File: config.mk
export PLATFORM = asap7
export DESIGN_NAME = mul_seq32
export DESIGN_NICKNAME = d
export VERILOG_FILES = /design/src/rtl/mul_pkg.sv /design/src/rtl/CLA32bit.sv /design/src/rtl/mul_seq32.sv
export SDC_FILE = /design/constraint.sdc
export NUM_CORES = 1
export LEC_CHECK = 0
export ABC_AREA = 0
export BUFFER_PORTS_ARGS = -buffer_cell BUFx2_ASAP7_75t_R
export CORE_UTILIZATION = 60
export CORNER = WC
export CTS_BUF_LIST = BUFx8_ASAP7_75t_R
export DETAILED_ROUTE_END_ITERATION = 8
export GPL_TIMING_DRIVEN = 0
export PLACE_DENSITY = 0.81
export SKIP_CTS_REPAIR_TIMING = 1
export SYNTH_ARGS = -nofsm -noshare
export SYNTH_HDL_FRONTEND = slang
export SYNTH_HIERARCHICAL = 1
export SYNTH_MINIMUM_KEEP_SIZE = 0
export SYNTH_SLANG_ARGS = --single-unit
File: constraint.sdc
# times in ps, capacitances in fF
create_clock -name i_clk -period 1260 [get_ports i_clk]
set_clock_uncertainty 10 [all_clocks]
set_input_delay 63 -clock i_clk [delete_from_list [all_inputs] [get_ports i_clk]]
set_output_delay 63 -clock i_clk [all_outputs]
set_load 3 [all_outputs]
File: src/rtl/mul_pkg.sv
// Shared types and constants for the iterative RV32M multiplier.
package mul_pkg;

    typedef enum logic [1:0] {
        OP_MUL    = 2'b00,
        OP_MULH   = 2'b01,
        OP_MULHSU = 2'b10,
        OP_MULHU  = 2'b11
    } mul_op_t;

    typedef enum logic [2:0] {
        IDLE   = 3'd0,
        ABS_A  = 3'd1,
        ABS_B  = 3'd2,
        CALC   = 3'd3,
        NEG_LO = 3'd4,
        NEG_HI = 3'd5,
        DONE   = 3'd6
    } mul_state_t;

    localparam int unsigned MUL_ITERS = 32;
    localparam int unsigned CNT_W     = $clog2(MUL_ITERS);

    // Counter increment built from half-adder cells; the shared adder is busy in CALC.
    function automatic logic [CNT_W-1:0] cnt_inc(input logic [CNT_W-1:0] v);
        logic [CNT_W-1:0] r;
        logic             c;
        c = 1'b1;
        for (int i = 0; i < int'(CNT_W); i++) begin
            r[i] = v[i] ^ c;
            c    = c & v[i];
        end
        return r;
    endfunction

endpackage

File: src/rtl/CLA32bit.sv
// 32-bit adder: 4-bit carry-lookahead groups with group carries chained between them.
module CLA32bit (
    input  logic [31:0] i_a,
    input  logic [31:0] i_b,
    input  logic        i_cin,
    output logic [31:0] o_sum,
    output logic        o_cout
);

    logic [7:0][3:0] g;
    logic [7:0][3:0] p;
    logic [7:0][3:0] c;

    assign g = i_a & i_b;
    assign p = i_a ^ i_b;

    always_comb begin : carry_net
        logic carry;
        carry = i_cin;
        c     = '0;
        for (int k = 0; k < 8; k++) begin
            c[k][0] = carry;
            c[k][1] = g[k][0] | (p[k][0] & carry);
            c[k][2] = g[k][1] | (p[k][1] & g[k][0]) | (p[k][1] & p[k][0] & carry);
            c[k][3] = g[k][2] | (p[k][2] & g[k][1]) | (p[k][2] & p[k][1] & g[k][0])
                    | (p[k][2] & p[k][1] & p[k][0] & carry);
            carry   = g[k][3] | (p[k][3] & g[k][2]) | (p[k][3] & p[k][2] & g[k][1])
                    | (p[k][3] & p[k][2] & p[k][1] & g[k][0])
                    | (p[k][3] & p[k][2] & p[k][1] & p[k][0] & carry);
        end
        o_cout = carry;
    end

    assign o_sum = p ^ c;

endmodule

File: src/rtl/mul_seq32.sv
// Iterative 32x32 shift-add multiplier for MUL/MULH/MULHSU/MULHU; every addition
// goes through a single CLA32bit whose inputs are selected by the FSM state.
module mul_seq32
    import mul_pkg::*;
(
    input  logic        i_clk,
    input  logic        i_rst,
    input  logic        i_valid,
    output logic        o_ready,
    input  mul_op_t     i_op,
    input  logic [31:0] i_a,
    input  logic [31:0] i_b,
    output logic        o_valid,
    input  logic        i_ready,
    output logic [31:0] o_result
);

    mul_state_t       state;
    mul_op_t          op_r;
    logic [CNT_W-1:0] cnt;
    logic [31:0]      hi, lo, mcand;
    logic             neg_a, neg_b, neg, carry_r;

    logic [31:0] add_a, add_b, add_sum;
    logic        add_cin, add_cout;
    logic        a_signed, b_signed;

    assign a_signed = (i_op == OP_MULH) || (i_op == OP_MULHSU);
    assign b_signed = (i_op == OP_MULH);

    CLA32bit u_cla (
        .i_a    (add_a),
        .i_b    (add_b),
        .i_cin  (add_cin),
        .o_sum  (add_sum),
        .o_cout (add_cout)
    );

    // Adder operand mux: conditional two's-complement via ~x + cin, or shift-add step.
    always_comb begin
        add_a   = '0;
        add_b   = '0;
        add_cin = 1'b0;
        unique case (state)
            ABS_A: begin
                add_a   = neg_a ? ~mcand : mcand;
                add_cin = neg_a;
            end
            ABS_B: begin
                add_a   = neg_b ? ~lo : lo;
                add_cin = neg_b;
            end
            CALC: begin
                add_a = hi;
                add_b = lo[0] ? mcand : '0;
            end
            NEG_LO: begin
                add_a   = neg ? ~lo : lo;
                add_cin = neg;
            end
            NEG_HI: begin
                add_a   = neg ? ~hi : hi;
                add_cin = neg & carry_r;
            end
            default: ;
        endcase
    end

    always_ff @(posedge i_clk or posedge i_rst) begin
        if (i_rst) begin
            state    <= IDLE;
            op_r     <= OP_MUL;
            cnt      <= '0;
            hi       <= '0;
            lo       <= '0;
            mcand    <= '0;
            neg_a    <= 1'b0;
            neg_b    <= 1'b0;
            neg      <= 1'b0;
            carry_r  <= 1'b0;
            o_valid  <= 1'b0;
            o_ready  <= 1'b1;
            o_result <= '0;
        end else begin
            unique case (state)
                IDLE: begin
                    if (i_valid) begin
                        op_r    <= i_op;
                        mcand   <= i_a;
                        lo      <= i_b;
                        neg_a   <= a_signed & i_a[31];
                        neg_b   <= b_signed & i_b[31];
                        neg     <= (a_signed & i_a[31]) ^ (b_signed & i_b[31]);
                        o_ready <= 1'b0;
                        state   <= ABS_A;
                    end
                end
                ABS_A: begin
                    mcand <= add_sum;
                    state <= ABS_B;
                end
                ABS_B: begin
                    lo    <= add_sum;
                    hi    <= '0;
                    cnt   <= '0;
                    state <= CALC;
                end
                CALC: begin
                    {hi, lo} <= {add_cout, add_sum, lo[31:1]};
                    cnt      <= cnt_inc(cnt);
                    if (cnt == '1) begin
                        state <= NEG_LO;
                    end
                end
                NEG_LO: begin
                    lo      <= add_sum;
                    carry_r <= neg & add_cout;
                    state   <= NEG_HI;
                end
                NEG_HI: begin
                    hi       <= add_sum;
                    o_result <= (op_r == OP_MUL) ? lo : add_sum;
                    o_valid  <= 1'b1;
                    state    <= DONE;
                end
                DONE: begin
                    if (i_ready) begin
                        o_valid <= 1'b0;
                        o_ready <= 1'b1;
                        state   <= IDLE;
                    end
                end
                default: state <= IDLE;
            endcase
        end
    end

endmodule

==> results of run 1 <==
[synthesized netlist by cell type, types with 2 or more instances]
cell type / n
AO21x1: 142
AO221x1: 7
FAx1: 19
AND2x4: 2
BUFx3: 26
NAND2x1: 141
BUFx6f: 12
OAI21x1: 5
AND2x2: 47
INVx2: 2
XNOR2x2: 69
OA211x2: 35
DFFASRHQNx1: 144
AO32x1: 34
AOI21x1: 33
BUFx10: 3
BUFx2: 74
OA22x2: 3
OA21x2: 111
AOI22x1: 64
NOR2x1: 14
OR3x1: 42
AND3x1: 46
OR2x2: 6
AOI211x1: 3
MAJx2: 16
NAND2x2: 6
AND4x1: 5
NOR2x2: 32
INVx1: 138
OAI22x1: 35
XOR2x2: 66
[area by class of cell]
type                       count  area [um^2]
multi-input combinational    992        114.0
fill                        1657        93.38
sequential                   144        54.59
buffer                       116        10.15
timing repair buffer         114        9.302
tie                          144        6.299
inverter                     141        6.269
tap                          128        3.732
clock buffer                  17        2.974
clock inverter                15        1.604
[worst max-delay path, delay by kind of cell (launching register included)]
| family | cells | cell delay (ps) |
|---|---|---|
| AND/OR/NAND/NOR | 5 | 250 |
| buffers and inverters | 2 | 108 |
| adder cells (fa/ha/maj) | 6 | 429 |
| AO/OA/AOI/OAI | 7 | 291 |
| flip-flops | 1 | 122 |
[registers in the layout (all words and copies together), names as in the netlist, 2 cells and up]
signal,flops
hi,32
lo,32
mcand,32
o_result,32
cnt,5
state,3
op_r,2
[per-layer routing]
layer | global-route usage, % | part of all wire (%) | vias up
M6 | 0 | 0.064 | 0
M2 | 33.43 | 31 | 7836
M5 | 2.986 | 2.7 | 4
M3 | 30.66 | 50 | 1341
M1 | - | - | 5122
M7 | 0 | 0 | -
M4 | 4.717 | 16 | 134
[final timing paths]
check | startpoint | endpoint | slack [ps] | depth (start not counted)
worst max-delay path | state[1] | mcand[25] | 32 | 20
worst min-delay path | i_rst | o_result[1] | 15 | 4
worst max register to register | state[1] | mcand[25] | 32 | 20
worst min register to register | o_result[19] | o_result[19] | 73 | 1
max in group asynchronous | i_rst | mcand[15] | 1079 | 6
min in group i_clk | i_b[31] | neg_b | 15 | 3
[cell families after synthesis]
logic type      after synthesis  share of synthesized area, %
other cells                   1                       0.02364
buf+inv                     257                         8.849
fa+ha+maj                    35                         3.231
flops                       144                         29.50
simple gates                345                         17.74
compound gates              475                         28.77
xor+xnor                    137                         11.89
[through the flow]
stage | instances | instance area [um^2] | setup WS, ps | util [%] | hold WS, ps
after floorplan | 1537 | 191.3 | 177.6 | - | 67.85
after detailed placement | 1772 | 203.9 | 49.46 | 67.43 | 73.68
after CTS | 1804 | 208.4 | 40.43 | 68.94 | -12.85
after global routing | 1811 | 208.9 | 1.085 | 69.11 | 10.10
after global placement | 1768 | 202.5 | 30.71 | 66.99 | 73.18
final | 1811 | 208.9 | 32.09 | 69.11 | 14.59
==> impl_metrics.toml, run 1 <==
[setup_path]
crit_slowest_cell = "FAx1"
worstSetupStartpointType = "flop"
required_ps = 1336
endpoint_kind = "flop"
cpMostUsedCell = "MAJx2"
critPathMaxStageDelay_ps = 205
worstPathMaxFanout = 10
cp_cell_sequence = "BUFx6f, NAND2x2, NOR2x2, BUFx3, AO32x1, AO21x1, AND2x2, MAJx2, MAJx2, MAJx2, AOI22x1, NAND2x2, AO21x1, AO21x1, MAJx2, FAx1, FAx1, OR3x1, OA21x2, OA21x2"
crit_arrival_ps = 1304
crit_type = "reg2reg"

[synthesis]
synth_seq_cells = 144
ys_types = 44
ys_seq_area_share_pct = 29.50
syn_inst = 1394
synth_flop_cell = "DFFASRHQNx1"
synth-warning-count = 33
synth_top_area_share_pct = 29.50
async_reset_ff_share_pct = 100.0
synth_area_per_cell_um2 = 0.1327
synth_area_leaders = "DFFASRHQNx1 (30%), AO21x1 (6.7%), NAND2x1 (6.7%), OA21x2 (6.1%), XNOR2x2 (6.0%)"
syn_area_um2 = 185.0
yosysTopAreaCell = "DFFASRHQNx1"

[final_layout]
drive_above_1_share_pct = 39.39
num_antenna_cells = 0
mostFrequentLayoutCells = "BUFx2 (184), DFFASRHQNx1 (144), TIEHIx1 (144)"
nNetsFinal = 1759
syn2layout_area_growth_pct = 12.92
final_common_cell = "BUFx2"

[route]
routedWlPerCell_um = 2.578
antenna_left = 0
m3_length_um = 2328
drc = 0
drt_wl_total_um = 4668
drtPass1Iterations = 4
drt-initial-drc-count = 388
wl_m2_um = 1466
wl_m4_um = 745
num_vias = 14440
viasPerCell = 7.972

[floorplan]
rows = 64
dieArea_um2 = 382.6
die_y_um = 19.56
die_x_um = 19.56
core_um2 = 302.3
ios = 104
initial_core_util_pct = 61.20

[sta]
max_slew.worst_pin.slew_ps = 268.8
final_max_slew_viol_count = 0
fmax_ghz = 0.8144
setup_viol = 0
rsz0062_at_grt = "no"
hold_violations = 0
min_period_ps = 1228
fin_crit_sh_pct = 97.45
slew_headroom_pct = 15.99
totalNegativeSetupSlack_ps = 0

[grt]
first_global_vias = 12980
grt_pass1_wl_um = 7052
grt_overflow = 0
grt_max_degree = 39
grt_use_total_pct = 14.72

[clocking]
clk_pin_slew_ps = 27
numCtsBuffers = 17
cts_tree = "built"
clk_latency_ps = 95
cts_max_level = 4
clockRootBuffer = "BUFx8"
cts_sinks = 144
clock_path_buffers = 2

[min_path]
hp-class = "in2async"

[place]
post-dp-hpwl_um = 3501
port_buffers = 103
place_congestion = 0.6187

[run]
max-cap-violations = 0

[outcome]
status = "finished clean"
Power of run 1 is not shown: default switching activity piles up to over one toggle a cycle in this logic, so the estimate is an artifact.
==> inputs of run 2 (changes only) <==
CORE_ASPECT_RATIO = 1.1   (was unset)
==> run 2 against run 1 <==
Non-clock buffer count up 3. Utilization up 0.14 points. Final area about the same. Worst setup slack better by 66 ps. Global-route usage up 0.38 points. Highest routed layer unchanged.
==> impl_metrics.toml, run 2 (synthesis gave the netlist of run 1 again) <==
[route]
viasPerCell = 8.007
drt-initial-drc-count = 380
num_vias = 14560
drtPass1Iterations = 4
drt_wl_total_um = 4721
drc = 0
antenna_left = 0
routedWlPerCell_um = 2.597

[final_layout]
syn2layout_area_growth_pct = 12.98
layout.cells.non_filler = 1818
final_common_cell = "BUFx2"
mostFrequentLayoutCells = "BUFx2 (185), DFFASRHQNx1 (144), TIEHIx1 (144)"
nNetsFinal = 1762
num_antenna_cells = 0
fillers = 1636
drive_above_1_share_pct = 39.49

[sta]
fmax_ghz = 0.8609
slew_headroom_pct = 18.79
min_period_ps = 1162
totalNegativeSetupSlack_ps = 0
setup_viol = 0
fin_crit_sh_pct = 92.19
postLayoutSetupSlackWorst_ps = 98.41
hold_violations = 0
max_slew.worst_pin.slew_ps = 259.9
final_max_slew_viol_count = 0
rsz0062_at_grt = "no"
timing.hold.ws_ps = 13.98

[setup_path]
endpoint_kind = "flop"
r2r-end = "mcand[14]"
crit_type = "reg2reg"
reg2reg_slack_ps = 98
worstSetupStartpointType = "flop"
crit_arrival_ps = 1237
rr_startpoint = "state[1]"
worstPathMaxFanout = 10
ff2ff_path_depth = 19
required_ps = 1335

[clocking]
clk_pin_slew_ps = 26
cts_sinks = 144
cts_max_level = 4
clockRootBuffer = "BUFx8"
cts_tree = "built"
numCtsBuffers = 17
clock_path_buffers = 2
clk_latency_ps = 96

[floorplan]
rows = 67
ios = 104
die_y_um = 20.42
dieArea_um2 = 382.7
core_um2 = 301.9
die_x_um = 18.74
initial_core_util_pct = 61.30

[grt]
first_global_vias = 13120
grt_pass1_wl_um = 7152
grt_max_degree = 38
grt_use_total_pct = 15.10
grt_overflow = 0

[min_path]
hold_depth = 3
hp-start = "i_b[31]"
hp-class = "in2reg"
min_to = "neg_b"

[place]
placed_cells = 1781
post-dp-hpwl_um = 3533
place_congestion = 0.6023
port_buffers = 103
pre_cts_slack_ps = 36.27

[outcome]
status = "finished clean"

[run]
max-cap-violations = 0
==> run 2: worst max path at each step <==
stage	start	to	depth (start not counted)
floorplan	state[1]	mcand[25]	20
global placement	i_rst	o_ready	2
detailed placement	state[1]	mcand[25]	20
CTS	state[1]	mcand[25]	20
global route	state[1]	mcand[14]	19
finish	state[1]	mcand[14]	19
==> run 2: critical path, stage by stage, from the launching register on <==
cell and delay [ps]:
DFFASRHQNx1 121, BUFx6f 53, NAND2x2 50, NOR2x2 55, BUFx3 55, AO32x1 52
AO21x1 49, AND2x2 42, MAJx2 42, MAJx2 43, NOR2x1 27, NAND2x1 26
AO21x1 51, FAx1 41, INVx1 28, FAx1 47, FAx1 215, OR3x1 72
OA21x2 28, OA21x2 36
==> run 2: cell type report <==
| cell class | instances | area [um^2] | area share (%) |
|---|---|---|---|
| flip-flops and latches | 144 | 54.59 | 26.11 |
| tie cells | 144 | 6.299 | 3.013 |
| well taps | 134 | 3.907 | 1.869 |
| inverters | 141 | 6.269 | 2.999 |
| plain buffers | 116 | 10.15 | 4.854 |
| clock inverters | 10 | 0.7582 | 0.3627 |
| repair buffers | 117 | 9.550 | 4.568 |
| multi-input cells | 992 | 114.0 | 54.55 |
| clock buffers | 20 | 3.499 | 1.674 |
==> run 2: per-stage QoR <==
step	instance area, um^2	utilization (%)
after floorplan	191.3	-
after detailed placement	204.3	67.67
after global placement	202.7	67.15
after CTS	208.5	69.08
after global routing	209.0	69.26
final	209.0	69.26
==> run 2: per-layer routing <==
metal	share of wire, %	wire length (um)	up-vias	global-route usage, %
M7	0	0	-	0
M6	0.021	1	0	0
M5	3.0	141	6	3.544
M4	14	668	135	3.627
M3	51	2413	1270	31.93
M2	32	1496	8019	34.37
M1	-	-	5126	-
Power of run 2 is left out for the same reason.
==> inputs of run 3 (changes only) <==
CORE_UTILIZATION = 45   (was 60)
CTS_CLUSTER_DIAMETER = 30   (was unset)
PLACE_DENSITY = unset   (was 0.81)
==> run 3 against run 2 <==
Largest cell class unchanged. Final area grew 0.30%. Sequential share of layout area shrank 0.078 points. Utilization shrank 18 points. Register-to-register slack lost 38 ps. Flip-flop and latch count is the same. Via count shrank 1.4%. Die area grew 30%. Fmax shrank 3.1%.
==> impl_metrics.toml, run 3 (synthesis gave the netlist of run 1 again) <==
[outcome]
status = "finished clean"

[grt]
grt_use_total_pct = 12.46
first_global_vias = 12850
grt_pass1_wl_um = 7520
grt_overflow = 0
grt_max_degree = 36

[floorplan]
die_x_um = 21.33
initial_core_util_pct = 45.58
die_y_um = 23.27
rows = 78
ios = 104
core_um2 = 406.0
dieArea_um2 = 496.4

[setup_path]
cp_cell_sequence = "BUFx6f, NAND2x2, NOR2x2, BUFx3, AO32x1, AO21x1, AND2x4, MAJx2, AO21x1, OA211x2, OA22x2, AO221x1, AO21x1, MAJx2, INVx1, FAx1, BUFx2, BUFx2, NAND2x1, OA211x2, AOI21x1"
worstPathMaxFanout = 10
required_ps = 1314
rr_startpoint = "state[1]"
worstSetupStartpointType = "flop"
crit_slowest_cell = "FAx1"
cp_top_family = "compound AO/OA/AOI/OAI gates"
r2r-end = "o_result[28]"
reg2reg_slack_ps = 61
path_buf_inv = 5
crit_type = "reg2reg"
crit_arrival_ps = 1253
endpoint_kind = "flop"
ff2ff_path_depth = 21
cpMostUsedCell = "AO21x1"
critPathMaxStageDelay_ps = 135

[sta]
fin_crit_sh_pct = 95.18
rsz0062_at_grt = "no"
fmax_ghz = 0.8339
postLayoutSetupSlackWorst_ps = 60.75
totalNegativeSetupSlack_ps = 0
timing.hold.ws_ps = 14.73
min_period_ps = 1199
max_slew.worst_pin.slew_ps = 267.0
setup_viol = 0
final_max_slew_viol_count = 0
hold_violations = 0
slew_headroom_pct = 16.55

[final_layout]
num_antenna_cells = 0
final_common_cell = "BUFx2"
nNetsFinal = 1761
mostFrequentLayoutCells = "BUFx2 (184), DFFASRHQNx1 (144), TIEHIx1 (144)"
syn2layout_area_growth_pct = 13.32
drive_above_1_share_pct = 39.41

[clocking]
clock_path_buffers = 2
clk_pin_slew_ps = 26
clk_latency_ps = 96
clockRootBuffer = "BUFx8"
cts_tree = "built"
numCtsBuffers = 17
cts_sinks = 144
cts_max_level = 4

[route]
antenna_left = 0
drt-initial-drc-count = 287
num_vias = 14350
drt_wl_total_um = 5116
drc = 0
drtPass1Iterations = 4
viasPerCell = 7.796
routedWlPerCell_um = 2.779

[run]
max-cap-violations = 0

[place]
post-dp-hpwl_um = 3848
port_buffers = 103
place_congestion = 0.5936
pre_cts_slack_ps = 39.05

[min_path]
min_to = "neg_b"
hold_depth = 3
hp-class = "in2reg"
hp-start = "i_b[31]"
## run 3: cell type report
| type | instances | area (um^2) |
|---|---|---|
| tie cells | 144 | 6.299 |
| repair buffers | 116 | 9.477 |
| flip-flops and latches | 144 | 54.59 |
| well taps | 156 | 4.549 |
| clock inverters | 12 | 0.8165 |
| clock buffers | 20 | 3.499 |
| inverters | 141 | 6.269 |
| plain buffers | 116 | 10.15 |
| multi-input cells | 992 | 114.0 |
| fillers | 2267 | 196.3 |
## run 3: routing by layer
metal | GRT usage [%] | share of wire (%) | routed length, um
M7 | 0 | 0 | 0
M6 | 0 | 0 | 0
M5 | 2.566 | 2.1 | 108
M4 | 2.151 | 8.3 | 427
M3 | 26.55 | 51 | 2601
M2 | 29.17 | 39 | 1978
## run 3: how the worst max path moves through the flow
stage              from            to  slack, ps  cells past startpoint
2_1_floorplan  state[1]     mcand[25]        178                     20
3_3_place_gp      i_rst       o_ready         -5                      2
3_5_place_dp   state[1]     mcand[25]         39                     20
4_1_cts        state[1]     mcand[25]         32                     20
5_1_grt        state[1]  o_result[28]         42                     21
6_report       state[1]  o_result[28]         61                     21
## run 3: stage by stage
step           utilization [%]  cell area, um^2  instances
3_5_place_dp             50.41            204.7       1800
5_1_grt                  51.64            209.7       1841
2_1_floorplan                -            191.3       1537
4_1_cts                  51.48            209.0       1832
3_3_place_gp             50.09            203.3       1796
6_report                 51.64            209.7       1841
## run 3: worst min-delay path, delay by kind of cell
kind / cells / cell delay, ps
and+or+nand+nor: 1 / 26
AOI/OAI and AO/OA: 1 / 26
buffers and inverters: 1 / 29
Power of run 3 is left out for the same reason.
